`src/rtl/instruction_pkg.sv`:
```
// Shared types and constants for the instruction fetch path.
// Contents: XLEN, INST_BYTES, fetch_entry_t (pc + instruction word), align_pc().
package instruction_pkg;

  localparam int unsigned XLEN       = 32;
  localparam int unsigned INST_BYTES = 4;

  typedef struct packed {
    logic [31:0] pc;
    logic [31:0] inst;
  } fetch_entry_t;

  // No compressed instructions: targets are forced onto a word boundary.
  function automatic logic [31:0] align_pc(input logic [31:0] pc);
    return {pc[31:2], 2'b00};
  endfunction

endpackage

```
`src/rtl/fetch_unit_if.sv`:
```
// Fetch-stage bus bundle: redirect input, instruction-memory request/response,
// and the instruction output toward execute.
// master: the fetch unit side. slave: the environment (execute + imem) side.
interface fetch_unit_if;
  import instruction_pkg::*;

  logic            redirect_v_i;
  logic [XLEN-1:0] redirect_pc_i;
  logic            imem_req_o;
  logic [XLEN-1:0] imem_addr_o;
  logic            imem_gnt_i;
  logic            imem_rvalid_i;
  logic [XLEN-1:0] imem_rdata_i;
  logic            inst_ready_i;
  logic            inst_v_o;
  logic [XLEN-1:0] pc_o;
  logic [XLEN-1:0] inst_o;

  modport master (
    input  redirect_v_i, redirect_pc_i, imem_gnt_i, imem_rvalid_i, imem_rdata_i,
           inst_ready_i,
    output imem_req_o, imem_addr_o, inst_v_o, pc_o, inst_o
  );

  modport slave (
    output redirect_v_i, redirect_pc_i, imem_gnt_i, imem_rvalid_i, imem_rdata_i,
           inst_ready_i,
    input  imem_req_o, imem_addr_o, inst_v_o, pc_o, inst_o
  );

endinterface

```
`src/rtl/fetch_fifo.sv`:
```
// Small synchronous FIFO with flush.
// Ports: clk, reset (sync, active-high), flush_i, push_i/data_i, pop_i,
//        data_o (head), full_o, empty_o, count_o.
module fetch_fifo #(
  parameter  int unsigned WIDTH = 32,
  parameter  int unsigned DEPTH = 2,
  localparam int unsigned CNT_W = $clog2(DEPTH + 1)
) (
  input  logic             clk,
  input  logic             reset,
  input  logic             flush_i,
  input  logic             push_i,
  input  logic [WIDTH-1:0] data_i,
  input  logic             pop_i,
  output logic [WIDTH-1:0] data_o,
  output logic             full_o,
  output logic             empty_o,
  output logic [CNT_W-1:0] count_o
);

  localparam int unsigned PTR_W = (DEPTH > 1) ? $clog2(DEPTH) : 1;

  logic [WIDTH-1:0] store_q [DEPTH];
  logic [PTR_W-1:0] wptr_q, wptr_d;
  logic [PTR_W-1:0] rptr_q, rptr_d;
  logic [CNT_W-1:0] count_q, count_d;
  logic             full_q, empty_q;

  function automatic logic [PTR_W-1:0] ptr_inc(input logic [PTR_W-1:0] p);
    return (p == PTR_W'(DEPTH - 1)) ? '0 : p + PTR_W'(1);
  endfunction

  // Pointer/count next state; flush discards all entries.
  always_comb begin
    wptr_d  = wptr_q;
    rptr_d  = rptr_q;
    count_d = count_q;
    if (flush_i) begin
      wptr_d  = '0;
      rptr_d  = '0;
      count_d = '0;
    end else begin
      if (push_i) wptr_d = ptr_inc(wptr_q);
      if (pop_i)  rptr_d = ptr_inc(rptr_q);
      count_d = count_q + CNT_W'(push_i) - CNT_W'(pop_i);
    end
  end

  always_ff @(posedge clk) begin
    if (reset) begin
      wptr_q  <= '0;
      rptr_q  <= '0;
      count_q <= '0;
      full_q  <= 1'b0;
      empty_q <= 1'b1;
    end else begin
      wptr_q  <= wptr_d;
      rptr_q  <= rptr_d;
      count_q <= count_d;
      full_q  <= (count_d == CNT_W'(DEPTH));
      empty_q <= (count_d == '0);
    end
  end

  // Storage needs no reset: entries are only read while count is nonzero.
  always_ff @(posedge clk) begin
    if (push_i && !flush_i) store_q[wptr_q] <= data_i;
  end

  assign data_o  = store_q[rptr_q];
  assign full_o  = full_q;
  assign empty_o = empty_q;
  assign count_o = count_q;

endmodule

```
`src/rtl/fetch_unit.sv`:
```
// Instruction fetch stage: sequential PC generation, credit-limited requests
// to instruction memory, in-order response pairing with request PCs, an
// instruction queue toward execute, and redirect with stale-response dropping.
// Ports: clk, reset (sync, active-high), bus (fetch_unit_if.master).
module fetch_unit
  import instruction_pkg::*;
#(
  parameter logic [31:0] RESET_PC = 32'h0000_0000,
  parameter int unsigned DEPTH    = 2
) (
  input  logic          clk,
  input  logic          reset,
  fetch_unit_if.master  bus
);

  localparam int unsigned CNT_W = $clog2(DEPTH + 1);
  localparam int unsigned SUM_W = CNT_W + 1;
  localparam int unsigned ENT_W = $bits(fetch_entry_t);

  logic [31:0]      fetch_pc_q, fetch_pc_d;
  logic [CNT_W-1:0] drop_cnt_q, drop_cnt_d;

  fetch_entry_t     iq_head, iq_wdata;
  logic             iq_full, iq_empty;
  logic [CNT_W-1:0] iq_count;
  logic [31:0]      pq_head;
  logic             pq_full, pq_empty;
  logic [CNT_W-1:0] pq_count;

  logic inst_v_c, pop_c, credit_c, req_c, accept_c, resp_c, push_c;

  // Handshake decode. Outstanding requests are exactly the PC-queue entries.
  always_comb begin
    inst_v_c = !reset && !iq_empty && !bus.redirect_v_i;
    pop_c    = inst_v_c && bus.inst_ready_i;
    credit_c = (SUM_W'(iq_count) + SUM_W'(pq_count) - SUM_W'(pop_c)) < SUM_W'(DEPTH);
    req_c    = !reset && !bus.redirect_v_i && credit_c;
    accept_c = req_c && bus.imem_gnt_i;
    resp_c   = !reset && bus.imem_rvalid_i;
    push_c   = resp_c && (drop_cnt_q == '0) && !bus.redirect_v_i;
    iq_wdata = '{pc: pq_head, inst: bus.imem_rdata_i};
  end

  // Fetch PC and drop counter next state.
  always_comb begin
    fetch_pc_d = fetch_pc_q;
    drop_cnt_d = drop_cnt_q;
    if (accept_c) fetch_pc_d = fetch_pc_q + 32'(INST_BYTES);
    if (bus.redirect_v_i) begin
      fetch_pc_d = align_pc(bus.redirect_pc_i);
      // No request is accepted in a redirect cycle, so every request still in
      // flight after this cycle's response is wrong-path.
      drop_cnt_d = pq_count - CNT_W'(resp_c);
    end else if (resp_c && (drop_cnt_q != '0)) begin
      drop_cnt_d = drop_cnt_q - CNT_W'(1);
    end
  end

  always_ff @(posedge clk) begin
    if (reset) begin
      fetch_pc_q <= RESET_PC;
      drop_cnt_q <= '0;
    end else begin
      fetch_pc_q <= fetch_pc_d;
      drop_cnt_q <= drop_cnt_d;
    end
  end

  // Instruction queue toward execute; flushed on redirect.
  fetch_fifo #(.WIDTH(ENT_W), .DEPTH(DEPTH)) u_inst_q (
    .clk     (clk),
    .reset   (reset),
    .flush_i (bus.redirect_v_i),
    .push_i  (push_c),
    .data_i  (iq_wdata),
    .pop_i   (pop_c),
    .data_o  (iq_head),
    .full_o  (iq_full),
    .empty_o (iq_empty),
    .count_o (iq_count)
  );

  // In-flight request PCs; never flushed because stale responses still return.
  fetch_fifo #(.WIDTH(32), .DEPTH(DEPTH)) u_pc_q (
    .clk     (clk),
    .reset   (reset),
    .flush_i (1'b0),
    .push_i  (accept_c),
    .data_i  (fetch_pc_q),
    .pop_i   (resp_c),
    .data_o  (pq_head),
    .full_o  (pq_full),
    .empty_o (pq_empty),
    .count_o (pq_count)
  );

  assign bus.imem_req_o  = req_c;
  assign bus.imem_addr_o = fetch_pc_q;
  assign bus.inst_v_o    = inst_v_c;
  assign bus.pc_o        = iq_head.pc;
  assign bus.inst_o      = iq_head.inst;

  // Credit rule guarantees neither queue over- or underflows.
  always_ff @(posedge clk) begin
    if (!reset) begin
      assert (!(push_c && iq_full));
      assert (!(accept_c && pq_full));
      assert (!(resp_c && pq_empty));
    end
  end

endmodule

```
`src/flat_wrapper.sv`:
```
// flat-port wrapper written by rule: the top's interface ports become plain ports
module fetch_unit_flat import instruction_pkg::*;
#(
  parameter logic [31:0] RESET_PC = 32'h0000_0000,
  parameter int unsigned DEPTH    = 2
)
  (clk, reset, bus_redirect_v_i, bus_redirect_pc_i, bus_imem_gnt_i, bus_imem_rvalid_i, bus_imem_rdata_i, bus_inst_ready_i, bus_imem_req_o, bus_imem_addr_o, bus_inst_v_o, bus_pc_o, bus_inst_o);
  fetch_unit_if bus_i ();
  input  logic clk;
  input  logic reset;
  input wire logic [$bits(bus_i.redirect_v_i)-1:0] bus_redirect_v_i;
  input wire logic [$bits(bus_i.redirect_pc_i)-1:0] bus_redirect_pc_i;
  input wire logic [$bits(bus_i.imem_gnt_i)-1:0] bus_imem_gnt_i;
  input wire logic [$bits(bus_i.imem_rvalid_i)-1:0] bus_imem_rvalid_i;
  input wire logic [$bits(bus_i.imem_rdata_i)-1:0] bus_imem_rdata_i;
  input wire logic [$bits(bus_i.inst_ready_i)-1:0] bus_inst_ready_i;
  output wire logic [$bits(bus_i.imem_req_o)-1:0] bus_imem_req_o;
  output wire logic [$bits(bus_i.imem_addr_o)-1:0] bus_imem_addr_o;
  output wire logic [$bits(bus_i.inst_v_o)-1:0] bus_inst_v_o;
  output wire logic [$bits(bus_i.pc_o)-1:0] bus_pc_o;
  output wire logic [$bits(bus_i.inst_o)-1:0] bus_inst_o;
  assign bus_i.redirect_v_i = bus_redirect_v_i;
  assign bus_i.redirect_pc_i = bus_redirect_pc_i;
  assign bus_i.imem_gnt_i = bus_imem_gnt_i;
  assign bus_i.imem_rvalid_i = bus_imem_rvalid_i;
  assign bus_i.imem_rdata_i = bus_imem_rdata_i;
  assign bus_i.inst_ready_i = bus_inst_ready_i;
  assign bus_imem_req_o = bus_i.imem_req_o;
  assign bus_imem_addr_o = bus_i.imem_addr_o;
  assign bus_inst_v_o = bus_i.inst_v_o;
  assign bus_pc_o = bus_i.pc_o;
  assign bus_inst_o = bus_i.inst_o;
  fetch_unit #(.RESET_PC(RESET_PC), .DEPTH(DEPTH)) u_core (.clk(clk), .reset(reset), .bus(bus_i));
endmodule
```
`config.mk`:
```
export PLATFORM = asap7
export DESIGN_NAME = fetch_unit_flat
export DESIGN_NICKNAME = d
export VERILOG_FILES = /design/src/rtl/instruction_pkg.sv /design/src/rtl/fetch_unit_if.sv /design/src/rtl/fetch_fifo.sv /design/src/rtl/fetch_unit.sv /design/src/flat_wrapper.sv
export SDC_FILE = /design/constraint.sdc
export NUM_CORES = 1
export LEC_CHECK = 0
export ABC_AREA = 1
export BUFFER_PORTS_ARGS = -buffer_cell BUFx2_ASAP7_75t_R
export CAP_MARGIN = 20
export CORE_MARGIN = 1
export CORE_UTILIZATION = 35
export CORNER = BC
export DETAILED_ROUTE_END_ITERATION = 7
export HOLD_SLACK_MARGIN = 6.0
export PLACE_DENSITY_LB_ADDON = 0.05
export SYNTH_ARGS = -nofsm -noshare
export SYNTH_HDL_FRONTEND = slang
export SYNTH_HIERARCHICAL = 1
export SYNTH_MINIMUM_KEEP_SIZE = 0
export SYNTH_SLANG_ARGS = --single-unit
```
`constraint.sdc`:
```
# times in ps, capacitances in fF
create_clock -name clk -period 470 [get_ports clk]
set_input_delay 141 -clock clk [delete_from_list [all_inputs] [get_ports clk]]
set_output_delay 141 -clock clk [all_outputs]
set_load 2 [all_outputs]
```
==> impl_results.md, run 1 <==
- Longest Clk Path Bufs: 3
- Worst-Margin Slew: 228 ps
- Area grow syn2layout: 10.2%
- H-tree depth: 1
- Worst Path Arrival: 274 ps
- Die extent in x: 23.8 um
- Critical path launch point type: input port
- First-pass GRT wire length: 4940 um
- Fin. Hold Viols: 0
- Final ANT Viol Nets: 0
- Die boundary height: 23.8 um
- Die Footprint: 567 um2
- Post-DP Area: 178 um2
- PortBufs: 163
- Share of cells above drive strength 1: 32.5%
- DR iter-0 viols: 171
- Setup-failing EPs final: 0
- Commonest non-fill, non-tap cell in the layout: NAND2x1
- CTS tree: done
- RSZ-0062 raised after global routing: false
- Critical path required time: 329 ps
- Fillers: 2450
- Netlist Area Pre-Place: 167 um2
- Cts hold-fix bufs: 0
- Final Critical Period: 415 ps
- Most frequent cells in the layout: NAND2x1, DFFHQNx1, OA21x2, BUFx2, INVx1
- Hpwl dp: 2240 um
- Worst-skew pair later-pin latency: 63 ps
- Rows: 80
- Syn. warnings: 35
- Worst Path Max Fanout: 4
- Crit path kind: input port to output pin
- Peak VDD IR: 5760 uV
- Status: complete, no violations
- Setup Skew: 5.23 ps
- Via-per-instance ratio: 6.26
- Leakage power: 116 nW
- Fin. max-slew vios: 0
- Post_cts resized: 0
- Syn Inst Count: 1332
- Final Cell Area: 184 um2
- Vias: 10198
- Max Fclk: 2410 MHz
- Nets: 1533
- # IOs: 168
- Synth Area per Inst: 0.125 um2
- # Max-Cap Violations: 0
- Vias in the first global route: 9417
- PD cells: 11600 nW/um2
- Core area: 470 um2
- Root Buffer: BUFx8
- Total CTS buffers: 15
- DR WL/cell: 1.94 um
- Initial Util: 35.4%
- Post-CTS Setup Repair Bufs: 0
- Final period util: 88.3%
- Drt pass-1 iters: 3
- Largest net degree at the start of global routing: 80
- Worst hold path class: flop to flop
- Slew HR: 28.7%
- Crit end category: output pin
- Final WL: 3160 um
- Clk slew on worst S/H paths: 12 ps
- Num Clock Sinks: 235
- All-layer global routing usage: 6.70%
- DRC: 0
- Inserted Diodes: 0
- Setup TNS: 0 ps
- Remaining Overflow, GRT: 0
- GP Congestion: 0.517
per-layer routing:
metal / vias up / wire length [um] / track usage (%)
M1: 4422 / - / -
M2: 5390 / 1580 / 17.8
M3: 300 / 1310 / 11.9
M4: 86 / 188 / 1.94
M5: 0 / 80 / 1.27
M6: 0 / 0 / 0
M7: - / 0 / 0
metrics by stage:
step / hold WS (ps) / setup slack [ps] / cells / power [mW] / utilization [%]
global route: 42.1 / 48.8 / 1629 / 2.21 / 39.1
detailed placement: 39.9 / 54.9 / 1606 / 1.60 / 37.9
global placement: 39.6 / 55.0 / 1606 / 1.60 / 37.9
floorplan: 37.5 / 52.1 / 1340 / 1.47 / -
finish: 39.8 / 55.1 / 1629 / 2.14 / 39.1
CTS: 40.2 / 54.7 / 1629 / 2.16 / 39.1
sequential cells by signal, indices dropped and copies added, names as in the netlist, named ones only:
| signal | flops |
|---|---|
| u_core/u_pc_q/wptr_q | 1 |
| u_core/u_inst_q/store_q | 128 |
| u_core/u_pc_q/store_q | 64 |
| u_core/u_inst_q/empty_o | 1 |
| u_core/u_inst_q/count_o | 2 |
| u_core/u_pc_q/rptr_q | 1 |
| u_core/u_inst_q/rptr_q | 1 |
| u_core/u_pc_q/count_o | 2 |
| u_core/drop_cnt_q | 2 |
| u_core/bus.imem_addr_o | 30 |
| u_core/u_inst_q/wptr_q | 1 |
worst max-delay path, cell delays in order:
cell and delay [ps]:
BUFx2 16, NOR3x2 16, AOI21x1 15, INVx1 9
AOI21x1 13, NOR2x1 14, OAI21x1 15, NOR2x2 13
BUFx2 18
path summary, 6_finish.rpt:
check / slack (ps) / startpoint / end / cells after the start
worst max-delay path: 55 / reset / bus_imem_req_o / 9
worst min-delay path: 40 / u_core/bus.imem_addr_o[9] / u_core/bus.imem_addr_o[9] / 1
worst max register to register: 159 / u_core/u_pc_q/count_o[0] / u_core/u_pc_q/store_q[1][4] / 13
worst min register to register: 40 / u_core/bus.imem_addr_o[9] / u_core/bus.imem_addr_o[9] / 1
where the power goes:
group / switching, mW / internal (mW)
registers: 0.0858 / 0.945
clock network: 0.269 / 0.302
logic: 0.232 / 0.303
total: 0.587 / 1.55
area by class of cell:
| cell class | instances | area (um2) | area share, % |
|---|---|---|---|
| inverters | 167 | 7.36 | 4.01 |
| multi-input cells | 852 | 82.8 | 45.1 |
| flip-flops and latches | 235 | 68.6 | 37.3 |
| well taps | 160 | 4.67 | 2.54 |
| clock inverters | 1 | 0.0729 | 0.0397 |
| tie cells | 9 | 0.394 | 0.214 |
| clock buffers | 22 | 5.22 | 2.84 |
| repair buffers | 183 | 14.6 | 7.93 |
Note: power is estimated with default switching activity, not from simulation.
==> run 2, diff against run 1 <==
PLACE_DENSITY_LB_ADDON = 0.12   (was 0.05)
==> run 2 against run 1 <==
Net effect:
- total power increased by 1.4%
- first-iteration DRC count decreased by 26%
- sequential power barely moved
- non-clock buffer count unchanged
- clock power rose by 5.3%
- clock skew up 0.39 ps
- final area up 0.18%
- flip-flop and latch count unchanged
- via count decreased by 0.46%
- critical path type unchanged
- largest cell class unchanged
- highest routed layer unchanged
==> impl_results.md, run 2 (same netlist as run 1, synthesis figures left out) <==
- # IOs: 168
- DRC: 0
- Critical path launch point type: input port
- Power share of the clock group: 27.8%
- Core area: 470 um2
- DR WL/cell: 1.91 um
- Slew HR: 27.2%
- Combinational cell fraction of total power: 24.7%
- Remaining Overflow, GRT: 0
- Setup TNS: 0 ps
- Worst hold path class: flop to flop
- Crit path kind: input port to output pin
- Hpwl dp: 2210 um
- Fin. max-slew vios: 0
- Total CTS buffers: 15
- CTS tree: done
- Drt pass-1 iters: 3
- Die extent in x: 23.8 um
- RSZ-0062 raised after global routing: false
- Largest net degree at the start of global routing: 73
- Area of the multi-input gates: 82.8 um2
- Max Fclk: 2420 MHz
- Crit end category: output pin
- Worst Path Max Fanout: 4
- # Max-Cap Violations: 0
- Post-DP Area: 178 um2
- Vias in the first global route: 9518
- Clk slew on worst S/H paths: 13 ps
- M4 wire length: 214 um
- Final ANT Viol Nets: 0
- Final WL: 3120 um
- Worst-Margin Slew: 233 ps
- Most frequent cells in the layout: NAND2x1, DFFHQNx1, OA21x2, INVx1, BUFx2
- Die boundary height: 23.8 um
- Final Critical Period: 414 ps
- H-tree depth: 1
- Final Cell Area: 184 um2
- DR iter-0 viols: 126
- Via-per-instance ratio: 6.23
- Reg area: 68.6 um2
- P_int: 1.57 mW
- Longest Clk Path Bufs: 3
- Register share of total power: 47.6%
- Leakage power: 117 nW
- Biggest register: u_core/u_inst_q/store_q
- Fillers: 2432
- Nets: 1533
- PortBufs: 163
- Cts hold-fix bufs: 0
- Inserted Diodes: 0
- Vias: 10151
- M3 routed WL: 1300 um
- Post-CTS Setup Repair Bufs: 0
- Final period util: 88.0%
- Num Clock Sinks: 235
- GP Congestion: 0.520
- Setup-failing EPs final: 0
- Worst-skew pair later-pin latency: 63 ps
- Max reg flops: 128
- All-layer global routing usage: 6.63%
- Peak VDD IR: 6560 uV
- Root Buffer: BUFx8
- Die Footprint: 567 um2
- Worst Path Arrival: 273 ps
- Commonest non-fill, non-tap cell in the layout: NAND2x1
- PD cells: 11800 nW/um2
- Critical path required time: 329 ps
- M2 WL: 1510 um
- Initial Util: 35.4%
- Sw Pwr: 0.591 mW
- Fin. Hold Viols: 0
- Sw Ratio: 27.3%
- First-pass GRT wire length: 4920 um
- Setup Skew: 5.62 ps
- Share of cells above drive strength 1: 32.5%
- Area grow syn2layout: 10.4%
- Post_cts resized: 0
- Rows: 80
- Status: complete, no violations
run 2: changes by cell type in the layout (fill, tap and decap cells not counted):
cell / delta
BUFx3: +1
BUFx2: -2
BUFx12: +3
INVx6: +1
BUFx4f: -3
INVx3: +1
BUFx6f: -1
run 2: critical path: stages:
cell     delay, ps
BUFx2           16
NOR3x2          16
AOI21x1         15
INVx1            9
AOI21x1         13
NOR2x1          14
OAI21x1         15
NOR2x2          13
BUFx2           18
run 2: power by group through the flow:
| stage | registers (mW) | logic, mW | clock network [mW] |
|---|---|---|---|
| floorplan | 1.05 | 0.422 | 0 |
| global placement | 1.06 | 0.539 | 0 |
| detailed placement | 1.06 | 0.541 | 0 |
| CTS | 1.03 | 0.543 | 0.618 |
| global route | 1.04 | 0.567 | 0.637 |
| finish | 1.03 | 0.535 | 0.601 |
run 2: per-stage QoR:
step	util, %	power (mW)	hold WS, ps	setup WS (ps)	cells
after CTS	39.1	2.19	40.9	54.6	1629
final	39.1	2.17	40.9	56.2	1629
after global routing	39.1	2.24	42.7	49.1	1629
after global placement	37.9	1.59	39.5	55.5	1606
after detailed placement	37.9	1.60	40.7	54.8	1606
after floorplan	-	1.47	37.5	52.1	1340
run 2: final cells by class:
cell class	instances	share of cell area, %
tie cells	9	0.214
clock buffers	20	2.95
well taps	160	2.54
multi-input cells	852	45.0
flip-flops and latches	235	37.3
inverters	167	4.00
repair buffers	183	7.88
clock inverters	3	0.143
run 2: path summary, 6_finish.rpt:
| path | to | from | depth (start not counted) | slack, ps |
|---|---|---|---|---|
| max | bus_imem_req_o | reset | 9 | 56 |
| min | u_core/bus.imem_addr_o[9] | u_core/bus.imem_addr_o[9] | 1 | 41 |
| max reg2reg | u_core/u_pc_q/store_q[0][29] | u_core/u_pc_q/count_o[0] | 13 | 150 |
| min reg2reg | u_core/bus.imem_addr_o[9] | u_core/bus.imem_addr_o[9] | 1 | 41 |
run 2: metal layers:
layer	GRT usage [%]	up-vias	share of wire, %
M7	0	-	0
M6	0	0	0
M5	1.41	0	2.9
M4	2.09	93	6.9
M3	11.9	333	42
M2	17.2	5302	48
M1	-	4423	-
==> run 3, diff against run 2 <==
ABC_CLOCK_PERIOD_IN_PS = 470   (was unset)
CORE_ASPECT_RATIO = 2   (was unset)
==> run 3 against run 2 <==
Net effect:
- final area increased by 0.86%
- wire length decreased by 1.6%
- clock skew about the same
- via count increased by 1.9%
- combinational power decreased by 0.7%
- global-route usage decreased by 0.17 points
- sequential share of layout area decreased by 0.32 points
- first-iteration DRC count increased by 23%
- critical endpoint unchanged
==> impl_results.md, run 3 (same netlist as run 1, synthesis figures left out) <==
- Status: complete, no violations
- Crit path top cell by count: BUFx2
- Setup Skew: 5.65 ps
- # Max-Cap Violations: 0
- Post_cts resized: 0
- Core area: 470 um2
- Root Buffer: BUFx8
- Post-CTS Setup Repair Bufs: 0
- WP depth: 6
- Most frequent cells in the layout: NAND2x1, DFFHQNx1, OA21x2, BUFx2, INVx1
- Hpwl dp: 2200 um
- Vias in the first global route: 9825
- Worst Path Max Fanout: 36
- Num Clock Sinks: 235
- Largest net degree at the start of global routing: 47
- DRC: 0
- Rows: 113
- Fin. max-slew vios: 0
- Nets: 1539
- # IOs: 168
- Worst hold path class: flop to flop
- H-tree depth: 1
- Max Fclk: 2390 MHz
- Hold_ws: 39.7 ps
- Cts hold-fix bufs: 0
- Drt pass-1 iters: 3
- Sw Pwr: 0.573 mW
- Combinational cell fraction of total power: 25.3%
- Peak VDD IR: 4770 uV
- Crit end category: output pin
- Final ANT Viol Nets: 0
- Crit path kind: input port to output pin
- Leakage power: 116 nW
- Biggest register: u_core/u_inst_q/store_q
- Via-per-instance ratio: 6.08
- Register share of total power: 48.9%
- Critical path launch point type: input port
- Worst hold path stage count: 1
- Max stage delay on crit path: 38 ps
- DR iter-0 viols: 155
- Initial Util: 35.5%
- Commonest non-fill, non-tap cell in the layout: NAND2x1
- Critical path required time: 329 ps
- Placement Setup Slack: 45.6 ps
- Die extent in x: 17.4 um
- DR WL/cell: 1.80 um
- CTS tree: done
- Worst-Margin Slew: 171 ps
- Buf/Inv on CP: 3
- Share of cells above drive strength 1: 32.8%
- R2R depth: 13
- Final Core Density: 39.5%
- First-pass GRT wire length: 4880 um
- Setup TNS: 0 ps
- Max reg flops: 128
- Final WL: 3070 um
- Inserted Diodes: 0
- CP delay by family, top: buffers and inverters
- GP Congestion: 0.515
- Fin worst setup slack: 51.4 ps
- Longest Clk Path Bufs: 3
- Worst-skew pair later-pin latency: 63 ps
- Clk slew on worst S/H paths: 14 ps
- Slew HR: 46.6%
- Sw Ratio: 27.2%
- All-layer global routing usage: 6.45%
- Fin. Hold Viols: 0
- Worst Path Arrival: 278 ps
- Final period util: 89.1%
- Total CTS buffers: 13
- RSZ-0062 raised after global routing: false
- Die boundary height: 32.9 um
- Setup-failing EPs final: 0
- CP max stage cell: BUFx3
- Die Footprint: 573 um2
- Vias: 10339
- Power share of the clock group: 25.9%
- Remaining Overflow, GRT: 0
- Final Critical Period: 419 ps
- PD cells: 11300 nW/um2
- PortBufs: 163
- CP Cell Sequence: BUFx2 -> BUFx3 -> NOR2x1 -> OAI21x1 -> NOR2x2 -> BUFx2
- Area grow syn2layout: 11.4%
- P_int: 1.53 mW
[run 3: changes by cell type in the layout (fill, tap and decap cells not counted), moves of 2 or more]
cell	change
BUFx16f	-2
BUFx2	+3
BUFx3	+7
BUFx6f	+2
INVx3	-2
[run 3: path summary, 6_finish.rpt]
check | endpoint | slack, ps | from
max | bus_imem_req_o | 51 | bus_redirect_v_i
min | u_core/bus.imem_addr_o[15] | 40 | u_core/bus.imem_addr_o[15]
max reg2reg | u_core/u_pc_q/store_q[0][27] | 150 | u_core/u_pc_q/count_o[0]
min reg2reg | u_core/bus.imem_addr_o[15] | 40 | u_core/bus.imem_addr_o[15]
[run 3: power by group through the flow]
stage,clock [mW],sequential [mW],combinational (mW)
6_report,0.544,1.03,0.531
5_1_grt,0.580,1.03,0.562
4_1_cts,0.560,1.03,0.538
3_5_place_dp,0,1.05,0.536
3_3_place_gp,0,1.05,0.534
2_1_floorplan,0,1.05,0.422
[run 3: final cells by class]
type / count / area [um2]
tie: 9 / 0.394
tap: 226 / 6.59
fill: 2379 / 284
sequential: 235 / 68.6
multi-input combinational: 852 / 82.8
clock buffer: 21 / 4.88
inverter: 167 / 7.36
timing repair buffer: 191 / 15.0
[run 3: through the flow]
step,std cells,area (um2),power [mW]
after floorplan,1340,167,1.47
after global placement,1680,181,1.59
after detailed placement,1680,181,1.59
after CTS,1701,186,2.13
after global routing,1701,186,2.18
final,1701,186,2.10
[run 3: worst register-to-register path, stage delays in order (launching register included)]
cell and delay, ps:
DFFHQNx1 46, INVx1 15, INVx1 18, NAND3x1 26, XOR2x2 32, INVx1 9
OAI21x1 7, NAND2x1 12, NOR2x1 16, INVx4 8, OR3x2 26, BUFx6f 19
NAND2x1 60, OA21x2 18
[run 3: layer usage]
layer  GRT usage, %  wire (um)  up-vias
M1                -          -     4434
M2             15.0       1350     5550
M3             13.2       1440      297
M4             1.69        197       58
M5             1.46         75        0
M6                0          0        0
M7                0          0        -
